### src/rtl/cmplx_mult_sm.sv
// Switch/LED front end for a signed fixed-point complex multiplier (four words in, re/im out).
// Optional SM_DEBOUNCE_EN: handshake must stay high DEBOUNCE_CYCLES cycles before an event fires.
module cmplx_mult_sm #(
  parameter int WORD_W          = 8,
  parameter int FRAC_BITS       = WORD_W - 1,
  parameter int DEBOUNCE_CYCLES = 16
) (
  input  logic              clk,
  input  logic [WORD_W+1:0] SW,
  output logic [WORD_W-1:0] LED
);

  localparam int FULL_W = 2 * WORD_W + 1;
  localparam logic signed [FULL_W-1:0] SAT_MAX = {{(FULL_W-WORD_W+1){1'b0}}, {(WORD_W-1){1'b1}}};
  localparam logic signed [FULL_W-1:0] SAT_MIN = ~SAT_MAX;

  if (FRAC_BITS < 0 || FRAC_BITS >= FULL_W || DEBOUNCE_CYCLES < 1) begin : g_bad_cfg
    $error("cmplx_mult_sm: unsupported FRAC_BITS/DEBOUNCE_CYCLES");
  end

  typedef enum logic [2:0] {
    LOAD_RE_A = 3'd0,
    LOAD_IM_A = 3'd1,
    LOAD_RE_Q = 3'd2,
    LOAD_IM_Q = 3'd3,
    SHOW_RE   = 3'd4,
    SHOW_IM   = 3'd5
  } state_t;

  function automatic logic signed [FULL_W-1:0] sext(input logic signed [WORD_W-1:0] v);
    return {{(FULL_W-WORD_W){v[WORD_W-1]}}, v};
  endfunction

  function automatic logic [WORD_W-1:0] sat(input logic signed [FULL_W-1:0] v);
    if (v > SAT_MAX) begin
      return SAT_MAX[WORD_W-1:0];
    end else if (v < SAT_MIN) begin
      return SAT_MIN[WORD_W-1:0];
    end else begin
      return v[WORD_W-1:0];
    end
  endfunction

  logic                     rst_n_s;
  logic                     hs_s;
  logic signed [WORD_W-1:0] data_s;
  logic                     sync1_r;
  logic                     sync2_r;
  logic                     event_s;
  state_t                   state_r;
  state_t                   state_next_s;
  logic signed [WORD_W-1:0] re_a_r;
  logic signed [WORD_W-1:0] im_a_r;
  logic signed [WORD_W-1:0] re_q_r;
  logic signed [WORD_W-1:0] im_q_r;
  logic                     compute_r;
  logic signed [FULL_W-1:0] pr_full_s;
  logic signed [FULL_W-1:0] pi_full_s;
  logic signed [FULL_W-1:0] pr_shift_s;
  logic signed [FULL_W-1:0] pi_shift_s;
  logic        [WORD_W-1:0] res_re_r;
  logic        [WORD_W-1:0] res_im_r;

  assign rst_n_s = SW[WORD_W+1];
  assign hs_s    = SW[WORD_W];
  assign data_s  = SW[WORD_W-1:0];

  // Two-flop synchronizer on the asynchronous handshake switch
  always_ff @(posedge clk) begin
    if (!rst_n_s) begin
      sync1_r <= 1'b0;
      sync2_r <= 1'b0;
    end else begin
      sync1_r <= hs_s;
      sync2_r <= sync1_r;
    end
  end

`ifdef SM_DEBOUNCE_EN
  localparam int CNT_W = $clog2(DEBOUNCE_CYCLES + 1);
  logic [CNT_W-1:0] db_cnt_r;

  // Counts consecutive high samples; parks at DEBOUNCE_CYCLES so one high period fires once
  always_ff @(posedge clk) begin
    if (!rst_n_s) begin
      db_cnt_r <= '0;
    end else if (!sync2_r) begin
      db_cnt_r <= '0;
    end else if (db_cnt_r != CNT_W'(DEBOUNCE_CYCLES)) begin
      db_cnt_r <= db_cnt_r + CNT_W'(1);
    end else begin
      db_cnt_r <= db_cnt_r;
    end
  end

  assign event_s = sync2_r && (db_cnt_r == CNT_W'(DEBOUNCE_CYCLES - 1));
`else
  logic prev_r;

  always_ff @(posedge clk) begin
    if (!rst_n_s) begin
      prev_r <= 1'b0;
    end else begin
      prev_r <= sync2_r;
    end
  end

  assign event_s = sync2_r & ~prev_r;
`endif

  always_ff @(posedge clk) begin
    if (!rst_n_s) begin
      state_r <= LOAD_RE_A;
    end else begin
      state_r <= state_next_s;
    end
  end

  always_comb begin
    state_next_s = state_r;
    if (event_s) begin
      case (state_r)
        LOAD_RE_A: state_next_s = LOAD_IM_A;
        LOAD_IM_A: state_next_s = LOAD_RE_Q;
        LOAD_RE_Q: state_next_s = LOAD_IM_Q;
        LOAD_IM_Q: state_next_s = SHOW_RE;
        SHOW_RE:   state_next_s = SHOW_IM;
        SHOW_IM:   state_next_s = LOAD_IM_A;
        default:   state_next_s = LOAD_RE_A;
      endcase
    end else begin
      state_next_s = state_r;
    end
  end

  // SHOW_IM doubles as the re_a slot so consecutive products need no extra strobe
  always_ff @(posedge clk) begin
    if (!rst_n_s) begin
      re_a_r    <= '0;
      im_a_r    <= '0;
      re_q_r    <= '0;
      im_q_r    <= '0;
      compute_r <= 1'b0;
    end else begin
      compute_r <= event_s && (state_r == LOAD_IM_Q);
      if (event_s) begin
        case (state_r)
          LOAD_RE_A, SHOW_IM: re_a_r <= data_s;
          LOAD_IM_A:          im_a_r <= data_s;
          LOAD_RE_Q:          re_q_r <= data_s;
          LOAD_IM_Q:          im_q_r <= data_s;
          default: begin
          end
        endcase
      end
    end
  end

  // Full-precision products; >>> on a signed value floors toward -inf
  always_comb begin
    pr_full_s  = sext(re_a_r) * sext(re_q_r) - sext(im_a_r) * sext(im_q_r);
    pi_full_s  = sext(re_a_r) * sext(im_q_r) + sext(im_a_r) * sext(re_q_r);
    pr_shift_s = pr_full_s >>> FRAC_BITS;
    pi_shift_s = pi_full_s >>> FRAC_BITS;
  end

  always_ff @(posedge clk) begin
    if (!rst_n_s) begin
      res_re_r <= '0;
      res_im_r <= '0;
    end else if (compute_r) begin
      res_re_r <= sat(pr_shift_s);
      res_im_r <= sat(pi_shift_s);
    end
  end

  always_ff @(posedge clk) begin
    if (!rst_n_s) begin
      LED <= '0;
    end else begin
      case (state_r)
        SHOW_RE: LED <= res_re_r;
        SHOW_IM: LED <= res_im_r;
        default: LED <= '0;
      endcase
    end
  end

endmodule

### config.mk
export PLATFORM = ihp-sg13g2
export DESIGN_NAME = cmplx_mult_sm
export DESIGN_NICKNAME = d
export VERILOG_FILES = /design/src/rtl/cmplx_mult_sm.sv
export SDC_FILE = /design/constraint.sdc
export NUM_CORES = 1
export LEC_CHECK = 0
export BUFFER_PORTS_ARGS = -buffer_cell sg13g2_buf_2
export CAP_MARGIN = 10
export CORE_MARGIN = 24
export CORE_UTILIZATION = 25
export DETAILED_ROUTE_END_ITERATION = 12
export RECOVER_POWER = 100
export SETUP_SLACK_MARGIN = 0.2
export SYNTH_ARGS = -nofsm -noshare
export SYNTH_HDL_FRONTEND = slang
export SYNTH_SLANG_ARGS = --single-unit
### constraint.sdc
create_clock -name clk -period 4.5 [get_ports clk]
set_input_delay 0.9 -clock clk [delete_from_list [all_inputs] [get_ports clk]]
set_output_delay 0.9 -clock clk [all_outputs]
set_load 0.005 [all_outputs]
Word-level counts from Yosys, hierarchy flattened
Index checks and enable logic that the tools add are counted.

cells by class
  $add $sub $neg = 2
  multipliers = 4
  div/mod/pow operators = 0
  order comparisons = 4
  equality and inequality tests = 5
  shifts and indexed selects = 0
  mux-type cells = 6
  bitwise logic cells = 2
  reduce and logical (&&, ||, !) cells = 7

operators with widths
  kind                 count
  $mul 8x8->16         4
  $mux 8               4
  $gt 10x8->1 const B  2
  $lt 10x8->1 const B  2
  $add 16x16->17       1
  $sub 16x16->17       1
  $pmux 8 s2           1
  $pmux 3 s5           1
  $reduce_and 2->1     4
  $eq 3x2->1 const B   2
  $eq 3x3->1 const B   2
  $eq 3x1->1 const B   1
  $logic_not 3->1      1
  $reduce_or 2->1      1
  $and 1x1->1          1
  $logic_and 1x1->1    1
  $not 1->1            1

storage, ports and cells
  register bits = 63
  latch bits = 0
  memory bits (writable) = 0
  bits in read-only memories = 0
  input port bits = 11
  memories = 0

Longest topological paths before layout
Gate-level depths: netlist of the first run.

  word-level depth = 5
  depth in mapped cells = 31
  gate-level depth less buffers = 22

Least setup slack after synthesis of the first run
No wires, ideal clock.

  kind = reg-to-reg
  start point = reg im_q_r[2]
  end point = reg res_im_r[2]
  arrival time = 3.335 ns
  slack = 1.043 ns
  stages on the path, launching flop included = 30
  path through = dfrbpq_1 -> buf_8 -> xor2_1 -> xnor2_1 -> buf_2 -> and3_1 -> or3_1 -> buf_1 -> and4_1 -> buf_1 -> or3_1 -> nand4_1 -> and3_1 -> nor2_1 -> xor2_1 -> xnor2_1 -> buf_2 -> or4_1 -> and4_1 -> nor4_1 -> a221oi_1 -> and2_2 -> buf_8 -> a221oi_1 -> a21o_1 -> a21oi_1 -> o21ai_1 -> buf_4 -> nand2_2 -> a21oi_2

on the way
  longest elaborated chain between the ends = 5
  elaborated cells between the ends (all ways) = 6
  those cells by class = add/sub: 1; mul: 1; order compare: 2; mux: 2

ends and longest elaborated chain
  item                    RTL line  text
  start, declared         55        logic signed [WORD_W-1:0] im_q_r;
  start signal, assigned  151       LOAD_IM_Q: im_q_r <= data_s;
  $mul 8x8->16 (*)        162       pi_full_s = sext(re_a_r) * sext(im_q_r) + sext(im_a_r) * sext(re_q_r);
  $add 16x16->17 (*)      162
  $lt 10x8->1             37        end else if (v < SAT_MIN) begin
  $mux 8                  37
  $mux 8 (*)              35        if (v > SAT_MAX) begin
  end signal, assigned    173       res_im_r <= sat(pi_shift_s);
  end, declared           62        logic [WORD_W-1:0] res_im_r;

Every way passes the cells marked *; elsewhere a longest branch is shown, timed or not.
A chain may end at the register's enable or synchronous reset.

Worst setup path after layout of the first run
  start point = reg re_a_r[1]
  end point = reg res_re_r[4]

on the way
  longest elaborated chain between the ends = 5
  elaborated cells between the ends (all ways) = 6
  those cells by class = add/sub: 1; mul: 1; order compare: 2; mux: 2

ends and longest elaborated chain
  item                    RTL line  text
  start, declared         52        logic signed [WORD_W-1:0] re_a_r;
  start signal, assigned  148       LOAD_RE_A, SHOW_IM: re_a_r <= data_s;
  $mul 8x8->16 (*)        161       pr_full_s = sext(re_a_r) * sext(re_q_r) - sext(im_a_r) * sext(im_q_r);
  $sub 16x16->17 (*)      161
  $lt 10x8->1             37
  $mux 8                  37
  $mux 8 (*)              35
  end signal, assigned    172       res_re_r <= sat(pr_shift_s);
  end, declared           61        logic [WORD_W-1:0] res_re_r;

Marks and branches as above.

==> results of run 1 <==
[cell type report]
| type | instances | area (µm²) |
|---|---|---|
| clock buffers | 17 | 771 |
| multi-input cells | 2495 | 25500 |
| tie cells | 63 | 457 |
| fillers | 9023 | 94500 |
| repair buffers | 375 | 3020 |
| clock inverters | 1 | 5.44 |
| inverters | 70 | 383 |
| flip-flops and latches | 63 | 3110 |
[repair_timing]
action	4_1_cts	5_1_grt
resized for setup	1	85
setup buffers	3	104
endpoints found under the setup margin	11	16
pin swaps	6	76
[where the power goes]
part / switching (mW) / internal [mW]
clock network: 0.228 / 0.544
registers: 0.00531 / 0.765
logic: 0.0545 / 0.0226
total: 0.288 / 1.33
[cells in the mapped netlist, drive strengths merged]
cell type / n / share of area, %
nand2: 451 / 10
xnor2: 346 / 16
o21ai: 337 / 9.5
buf: 316 / 11
nor2: 217 / 4.9
a21oi: 213 / 6.1
xor2: 131 / 5.9
and2: 96 / 2.7
a22oi: 89 / 3.0
nand2b: 89 / 2.5
a21o: 81 / 3.2
nand3: 80 / 2.2
inv: 70 / 1.2
nand4: 65 / 2.2
dfrbpq: 63 / 9.5
nor3: 54 / 1.6
or2: 54 / 1.5
nor2b: 43 / 1.2
a221oi: 33 / 1.5
mux2: 29 / 1.6
and3: 25 / 0.98
nor4: 22 / 0.81
nand3b: 16 / 0.63
or3: 15 / 0.59
and4: 5 / 0.22
or4: 4 / 0.18
tiehi: 1 / 0.022
[registers in the layout (all words and copies together) (netlist names)]
signal,cells
LED,8
compute_r,1
im_a_r,8
im_q_r,8
prev_r,1
re_a_r,8
re_q_r,8
res_im_r,8
res_re_r,8
state_r,3
sync1_r,1
sync2_r,1
[worst max path at each step]
stage,depth (start not counted),to
after floorplan,29,res_im_r[2]
after global placement,28,res_im_r[2]
after detailed placement,26,res_im_r[5]
after CTS,25,res_im_r[1]
after global routing,29,res_im_r[1]
final,27,res_re_r[4]
[routing by layer]
layer	global-route usage [%]	part of all wire [%]	up-vias
Metal1	-	-	10110
Metal3	9.90	46	750
Metal5	0.188	0.88	-
Metal4	0.318	6.2	17
Metal2	13.1	47	9037
[logic make-up (layout without fill, tap and decap cells)]
family / after synthesis / after routing / synth area share (%)
xor gates and xnor gates: 477 / 477 / 21.4
AOI/OAI and AO/OA: 753 / 753 / 23.2
buffers and inverters: 386 / 463 / 11.7
muxes: 29 / 29 / 1.63
other: 1 / 63 / 0.0224
and+or+nand+nor: 1236 / 1236 / 32.4
DFF: 63 / 63 / 9.55
[per-stage QoR]
step                      total power, mW  cell area [µm²]  worst slack, ns  util [%]  cells
after floorplan                     0.830            32800             1.04         -   3007
after global placement              0.848            31400            0.262      24.6   2959
after detailed placement            0.849            31400            0.200      24.6   2959
after CTS                            1.63            32300            0.190      25.3   2980
after global routing                 1.67            33300            0.103      26.1   3084
final                                1.63            33300            0.400      26.1   3084
==> metrics.md, run 1 <==
| Metric | Value |
|---|---|
| Unrepaired setup endpoints after global routing | false |
| Element type at the critical path start | flop |
| Class of the most critical setup path | reg -> reg |
| Most Frequent Cell on Critical Path | o21ai_1 |
| Worst hold path type | reg -> reg |
| Area added between synthesis and finish | 2.93% |
| Metal4 wire length | 4800 µm |
| Unique masters post-synth | 40 |
| Tapcells | 0 |
| Clock transition at the register clock pins on the worst setup and hold paths after CTS | 0.02 ns |
| Avg Synthesized Cell Area | 11.0 µm² |
| Failing checks | fanout limit |
| Period utilization | 91.1% |
| Final Skew | 0.0139 ns |
| Min-Delay Path Depth | 1 |
| N_diodes | 0 |
| Source-to-sink clock delay at the later pin of the worst-skew pair | 0.23 ns |
| Hold Path End | sync2_r |
| Die area | 0.166 mm² |
| Leftover overflow at the end of global routing | 0 |
| I/O pin count | 19 |
| DRT antenna net count | 0 |
| Seq/Total Area, Yosys | 9.55% |
| Gate Count Post-Synth | 2,945 |
| CTS Buf Count | 17 |
| Root buf cell | buf_16 |
| Buffer levels on the longest clock path | 2 |
| Hold buffer count at cts | 0 |
| Leakage power total | 6000 nW |
| Wire length on Metal3 | 35,300 µm |
| Worst hold slack | 0.258 ns |
| Startpoint of the worst-slack reg-to-reg timing path | re_a_r[1] |
| Relative slew slack | 82.7% |
| Worst Max-Slew Pin Slew | 0.434 ns |
| Average vias per placed instance | 6.46 |
| Initial core utilization | 25.3% |
| Die Y | 408 µm |
| Critical path origin | re_a_r[1] |
| Number of H-tree levels | 4 |
| Top Family by Delay on Critical Path | compound AO/OA/AOI/OAI gates |
| Metal2 wire length | 36,700 µm |
| Capturing point of the worst reg2reg path | res_re_r[4] |
| Synth warn | 1 |
| Post-detailed-route wirelength per cell | 25.1 µm |
| Outcome | complete, but fails checks |
| Maximum number of pins on one net before global-route repair | 17 |
| Leading cell type in the layout, fill and taps excluded | nand2_1 |
| Origin of the worst min-delay path | sync1_r |
| Power per unit of standard cell area | 48.9 mW/mm² |
| Total wire length | 77,500 µm |
| Data required, critical path | 4.60 ns |
| Core Area | 0.128 mm² |
| Worst setup EP type | flop |
| TritonCTS clock tree | built |
| Final-stage net count | 3,096 |
| Number of endpoints with negative hold slack in the final report | 0 |
| Number of vias in the routed layout | 19,914 |
| DP Wirelength | 64,100 µm |
| Wire length of the first global-routing pass | 117,000 µm |
| Worst voltage drop across the vdd grid | 5.69 mV |
| Iteration count of the initial detailed-routing pass | 5 |
| #FFs+latches synth | 63 |
| Highest net fanout along the worst path | 7 |
| Data arrival time of the critical path | 4.20 ns |
| Drt first-iter violations | 1,183 |
| Via count of the first global-routing pass | 18,356 |
| Max-capacitance violation count | 0 |
| Fmax | 244 MHz |
| Post-Synthesis Cell Area | 0.0323 mm² |
| Number of port buffers | 18 |
| Ratio of cells with drive above 1 in the final layout | 5.93% |
| Weighted congestion at the end of routability-driven global placement | 0.516 |
| Slowest-stage cell, CP | dfrbpq_1 |
| Final Max Tran Viols | 0 |
| Global Route Usage Sum | 5.80% |
| Number of placement rows | 94 |
| Crit path time final | 4.10 ns |
| Number of buffers and inverters on the critical path | 6 |
| Most frequent cells in the layout | nand2_1, xnor2_1, o21ai_1 |
| Width of the die | 408 µm |
| Max-fanout violation count | 1 |
| Number of DRC violations after detailed routing | 0 |
| Antenna violations before repair | 0 |
| Num Clock Sinks | 63 |
| Final setup vio count | 0 |
| Count of cells along the worst register-to-register path | 27 |
| Slowest stage delay, CP | 0.26 ns |
| R2R Setup Slk | 0.40 ns |
| Sum Neg Setup Slack | 0 ns |
(Power assumes the default switching activity.)
==> inputs of run 2 (changes only) <==
CORE_MARGIN = 22   (was 24)
clock period = 4.2 ns   (was 4.5 ns; I/O delays follow)
==> run 2 against run 1 <==
  * The flow still finishes with violations (fanout limit)
  * First-iteration DRC count decreased by 1.3%
  * Register-to-register slack got worse by 0.06 ns
  * Cell count increased by 7.3%
  * Critical endpoint is now res_re_r[0]
  * Clock skew decreased by 0.0095 ns
  * Fmax increased by 6.2%
  * Clock-buffer cell count unchanged
  * Cell area increased by 7.6%
==> metrics.md, run 2 (synthesis gave the netlist of run 1 again) <==
| Metric | Value |
|---|---|
| Outcome | complete, but fails checks |
| Failing checks | fanout limit |
| Design internal power | 1.44 mW |
| Class of the most critical setup path | reg -> reg |
| Wire length of the first global-routing pass | 118,000 µm |
| Worst voltage drop across the vdd grid | 1.82 mV |
| Die Y | 404 µm |
| TritonCTS clock tree | built |
| Final-stage net count | 3,322 |
| Element type at the critical path start | flop |
| Highest net fanout along the worst path | 8 |
| Worst setup EP type | flop |
| Min-Delay Path Depth | 1 |
| Data required, critical path | 4.30 ns |
| Capturing point of the worst reg2reg path | res_re_r[0] |
| Worst Max-Slew Pin Slew | 0.508 ns |
| Width of the die | 404 µm |
| Tapcells | 0 |
| Number of H-tree levels | 4 |
| Origin of the worst min-delay path | sync1_r |
| Final Max Tran Viols | 0 |
| Sw frac | 17.7% |
| Crit path time final | 3.86 ns |
| Max-capacitance violation count | 0 |
| Filler Cell Count | 8,999 |
| Final Skew | 0.00444 ns |
| Core Area | 0.128 mm² |
| Antenna violations before repair | 0 |
| N_diodes | 0 |
| DP Wirelength | 64,600 µm |
| Max-fanout violation count | 1 |
| Number of vias in the routed layout | 20,827 |
| Power per unit of standard cell area | 48.9 mW/mm² |
| Drt first-iter violations | 1,168 |
| Weighted congestion at the end of routability-driven global placement | 0.512 |
| Leakage power total | 5860 nW |
| Most Frequent Cell on Critical Path | buf_1 |
| Average vias per placed instance | 6.29 |
| Source-to-sink clock delay at the later pin of the worst-skew pair | 0.22 ns |
| Sum Neg Setup Slack | 0 ns |
| Slowest stage delay, CP | 0.28 ns |
| Number of DRC violations after detailed routing | 0 |
| Data arrival time of the critical path | 3.96 ns |
| Unrepaired setup endpoints after global routing | true |
| Iteration count of the initial detailed-routing pass | 5 |
| Area added between synthesis and finish | 10.7% |
| DRT antenna net count | 0 |
| Top Family by Delay on Critical Path | compound AO/OA/AOI/OAI gates |
| Number of placement rows | 94 |
| Worst hold path type | reg -> reg |
| Hold buffer count at cts | 0 |
| Period utilization | 91.9% |
| I/O pin count | 19 |
| Proportion of power drawn by flip-flops and latches | 47.2% |
| Net switching component of the power | 0.310 mW |
| Post-detailed-route wirelength per cell | 24.4 µm |
| Total wire length | 80,700 µm |
| Leftover overflow at the end of global routing | 0 |
| Hold Path End | sync2_r |
| Number of buffers and inverters on the critical path | 7 |
| Num Clock Sinks | 63 |
| Die area | 0.163 mm² |
| CTS Buf Count | 17 |
| Most frequent cells in the layout | nand2_1, buf_1, xnor2_1 |
| Global Route Usage Sum | 5.98% |
| Logic pwr share | 5.3% |
| Slowest-stage cell, CP | nor4_2 |
| Initial core utilization | 25.3% |
| Maximum number of pins on one net before global-route repair | 17 |
| Ratio of cells with drive above 1 in the final layout | 9.55% |
| Fmax | 259 MHz |
| Clock transition at the register clock pins on the worst setup and hold paths after CTS | 0.02 ns |
| Final setup vio count | 0 |
| Number of endpoints with negative hold slack in the final report | 0 |
| Count of cells along the worst register-to-register path | 28 |
| Via count of the first global-routing pass | 18,791 |
| Total Power Consumption | 1.75 mW |
| Root buf cell | buf_16 |
| Number of port buffers | 18 |
| Startpoint of the worst-slack reg-to-reg timing path | im_a_r[4] |
| Buffer levels on the longest clock path | 2 |
| Clock Power Share | 47.5% |
| Relative slew slack | 79.8% |
| R2R Setup Slk | 0.34 ns |
[run 2: how the worst max path moves through the flow]
| stage | from | to | depth (start not counted) |
|---|---|---|---|
| 2_1_floorplan | im_q_r[2] | res_im_r[2] | 29 |
| 3_3_place_gp | im_a_r[4] | res_re_r[3] | 25 |
| 3_5_place_dp | re_a_r[6] | res_re_r[0] | 26 |
| 4_1_cts | re_a_r[2] | res_re_r[3] | 27 |
| 5_1_grt | im_a_r[4] | res_re_r[1] | 27 |
| 6_report | im_a_r[4] | res_re_r[0] | 28 |
[run 2: routing by layer]
layer	vias to the layer above	share of wire, %	wire, µm	GRT usage [%]
Metal1	10553	-	-	-
Metal2	9536	48	39000	13.8
Metal3	734	45	36400	10.3
Metal4	4	6.6	5320	0.205
Metal5	-	0.092	74	0.00620
[run 2: area by class of cell]
cell class | instances | area [µm²] | area share, %
clock buffers | 17 | 771 | 2.15
tie cells | 63 | 457 | 1.28
clock inverters | 1 | 5.44 | 0.0152
inverters | 70 | 386 | 1.08
repair buffers | 601 | 5300 | 14.8
multi-input cells | 2495 | 25700 | 71.9
flip-flops and latches | 63 | 3140 | 8.77
[run 2: power groups by stage]
stage / Combinational [mW] / Clock (mW) / Sequential, mW
floorplan: 0.0630 / 0 / 0.826
global placement: 0.0808 / 0 / 0.831
detailed placement: 0.0812 / 0 / 0.831
CTS: 0.0819 / 0.846 / 0.824
global route: 0.101 / 0.875 / 0.826
finish: 0.0925 / 0.833 / 0.827
[run 2: worst reg2reg max path: cells and delay by family, from the launching register on]
| kind | cells | stage delay, ns |
|---|---|---|
| compound gates | 11 | 1.32 |
| xor+xnor | 4 | 0.58 |
| buf+inv | 7 | 0.82 |
| flops | 1 | 0.24 |
| simple gates | 6 | 0.79 |
[run 2: timing repair]
item / CTS / global route
setup buffers: 20 / 254
gates resized for setup: 6 / 226
endpoints found under the setup margin: 15 / 16
pin swaps: 12 / 245
[run 2: through the flow]
stage	utilization (%)	instance area (µm²)	hold slack, ns	std cells	setup WS, ns
final	28.0	35800	0.261	3310	0.339
after detailed placement	25.0	32000	0.255	3018	0.0573
after floorplan	-	32800	0.249	3007	0.743
after global routing	28.0	35800	0.276	3310	0.0493
after CTS	25.8	32900	0.262	3056	0.195
after global placement	25.0	32000	0.251	3018	0.0656
==> inputs of run 3 (changes only) <==
SKIP_CTS_REPAIR_TIMING = 1   (was not set)
clock period = 3.1 ns   (was 4.2 ns; I/O delays follow)
==> run 3 against run 2 <==
  * The flow finishes with violations (fanout limit, setup timing)
  * Clock skew grew 0.0063 ns
  * Combinational power grew 70%
  * Total power grew 42%
  * Global-route usage grew 0.68 points
  * Via count grew 9.4%
  * Fmax grew 0.46%
  * Die area is the same
  * Clock power grew 45%
  * Cell count grew 24%
==> metrics.md, run 3 (synthesis gave the netlist of run 1 again) <==
| Metric | Value |
|---|---|
| Worst Max-Slew Pin Slew | 0.775 ns |
| Number of H-tree levels | 4 |
| Worst voltage drop across the vdd grid | 9.76 mV |
| Leakage power total | 5510 nW |
| Number of placement rows | 94 |
| Sw frac | 18.6% |
| Crit path time final | 3.84 ns |
| Net switching component of the power | 0.463 mW |
| Post-detailed-route wirelength per cell | 21.1 µm |
| Most frequent cells in the layout | buf_1, nand2_1, xnor2_1 |
| Data arrival time of the critical path | 3.96 ns |
| Period utilization | 124% |
| Initial core utilization | 25.3% |
| Via count of the first global-routing pass | 21,234 |
| Slowest-stage cell, CP | a221oi_1 |
| Wire length on Metal3 | 38,300 µm |
| Maximum number of pins on one net before global-route repair | 17 |
| Logic pwr share | 6.3% |
| Number of vias in the routed layout | 22,783 |
| Class of the most critical setup path | reg -> reg |
| Tapcells | 0 |
| Non-filler instance count after layout | 4,102 |
| Outcome | complete, but fails checks |
| Most Frequent Cell on Critical Path | buf_2 |
| DRT antenna net count | 0 |
| Final Skew | 0.0108 ns |
| Ratio of cells with drive above 1 in the final layout | 10.4% |
| Source-to-sink clock delay at the later pin of the worst-skew pair | 0.23 ns |
| Metal4 wire length | 4900 µm |
| Unrepaired setup endpoints after global routing | true |
| Final setup vio count | 16 |
| Iteration count of the initial detailed-routing pass | 5 |
| Weighted congestion at the end of routability-driven global placement | 0.506 |
| Max-capacitance violation count | 0 |
| Fmax | 260 MHz |
| Leading cell type in the layout, fill and taps excluded | buf_1 |
| Width of the die | 404 µm |
| Relative slew slack | 69.1% |
| Proportion of power drawn by flip-flops and latches | 44.9% |
| Final core utilization | 33.5% |
| Number of port buffers | 18 |
| Post-placement worst setup slack | -0.743 ns |
| Cell count after placement | 3,953 |
| Global Route Usage Sum | 6.66% |
| Data required, critical path | 3.21 ns |
| Root buf cell | buf_16 |
| Drt first-iter violations | 1,224 |
| Total Power Consumption | 2.48 mW |
| Worst hold slack | 0.263 ns |
| Num Clock Sinks | 63 |
| Average vias per placed instance | 5.55 |
| I/O pin count | 19 |
| Leftover overflow at the end of global routing | 0 |
| Total wire length | 86,700 µm |
| Area added between synthesis and finish | 32.3% |
| Metal2 wire length | 43,500 µm |
| CTS Buf Count | 17 |
| DP Wirelength | 73,000 µm |
| Slowest stage delay, CP | 0.22 ns |
| Highest net fanout along the worst path | 5 |
| Clock Power Share | 48.8% |
| Element type at the critical path start | flop |
| Clock transition at the register clock pins on the worst setup and hold paths after CTS | 0.02 ns |
| Filler Cell Count | 8,710 |
| N_diodes | 0 |
| Worst setup EP type | flop |
| Post-place instance area | 0.0403 mm² |
| Final Max Tran Viols | 0 |
| Number of DRC violations after detailed routing | 0 |
| Max-fanout violation count | 1 |
| Sum Neg Setup Slack | -10.68 ns |
| Number of endpoints with negative hold slack in the final report | 0 |
| Power per unit of standard cell area | 58.1 mW/mm² |
| Buffer levels on the longest clock path | 2 |
| Die Y | 404 µm |
| TritonCTS clock tree | built |
| Design Area, Final | 0.0428 mm² |
| Failing checks | fanout limit, setup timing |
| Worst hold path type | reg -> reg |
| Wire length of the first global-routing pass | 132,000 µm |
| Antenna violations before repair | 0 |
| Final worst slack | -0.744 ns |
| Final-stage net count | 4,100 |
| Die area | 0.163 mm² |
| Core Area | 0.128 mm² |
| Design internal power | 2.02 mW |
run 3: changes by cell type in the layout (fill, tap and decap cells not counted), moves of 6 or more:
| cell | change |
|---|---|
| buf_16 | +7 |
| nand2_1 | -7 |
| buf_2 | +51 |
| nand2_2 | +7 |
| buf_1 | +683 |
| dfrbpq_2 | -9 |
| buf_8 | +49 |
| dfrbpq_1 | +9 |
| a21oi_2 | +6 |
| a21oi_1 | -6 |
run 3: final cells by class:
cell class | count | area, µm² | share of cell area (%)
Inverter | 70 | 388 | 0.908
Sequential cell | 63 | 3120 | 7.30
Clock buffer | 31 | 873 | 2.04
Timing Repair Buffer | 1379 | 12100 | 28.3
Clock inverter | 1 | 5.44 | 0.0127
Multi-Input combinational cell | 2495 | 25800 | 60.4
Tie cell | 63 | 457 | 1.07
run 3: power by group through the flow:
stage,clock network [mW],logic [mW],registers (mW)
CTS,1.23,0.144,1.11
finish,1.21,0.157,1.12
global route,1.27,0.172,1.12
global placement,0,0.142,1.12
detailed placement,0,0.143,1.12
floorplan,0,0.0866,1.12
run 3: final timing paths:
| path | start | end | slack [ns] | cells after the start |
|---|---|---|---|---|
| worst max-delay path | re_a_r[2] | res_re_r[3] | -0.74 | 31 |
| worst min-delay path | sync1_r | sync2_r | 0.26 | 1 |
| worst max register to register | re_a_r[2] | res_re_r[3] | -0.74 | 31 |
| worst min register to register | sync1_r | sync2_r | 0.26 | 1 |
run 3: worst max-delay path, delay by kind of cell (launching register included):
| kind | cells | cell delay (ns) |
|---|---|---|
| simple gates | 11 | 1.18 |
| buf+inv | 9 | 0.98 |
| xor+xnor | 4 | 0.47 |
| flops | 1 | 0.21 |
| compound gates | 7 | 0.88 |
run 3: metal layers:
| layer | GRT usage (%) | part of all wire (%) |
|---|---|---|
| Metal5 | 0 | 0.076 |
| Metal4 | 0.198 | 5.7 |
| Metal3 | 11.1 | 44 |
| Metal2 | 15.8 | 50 |
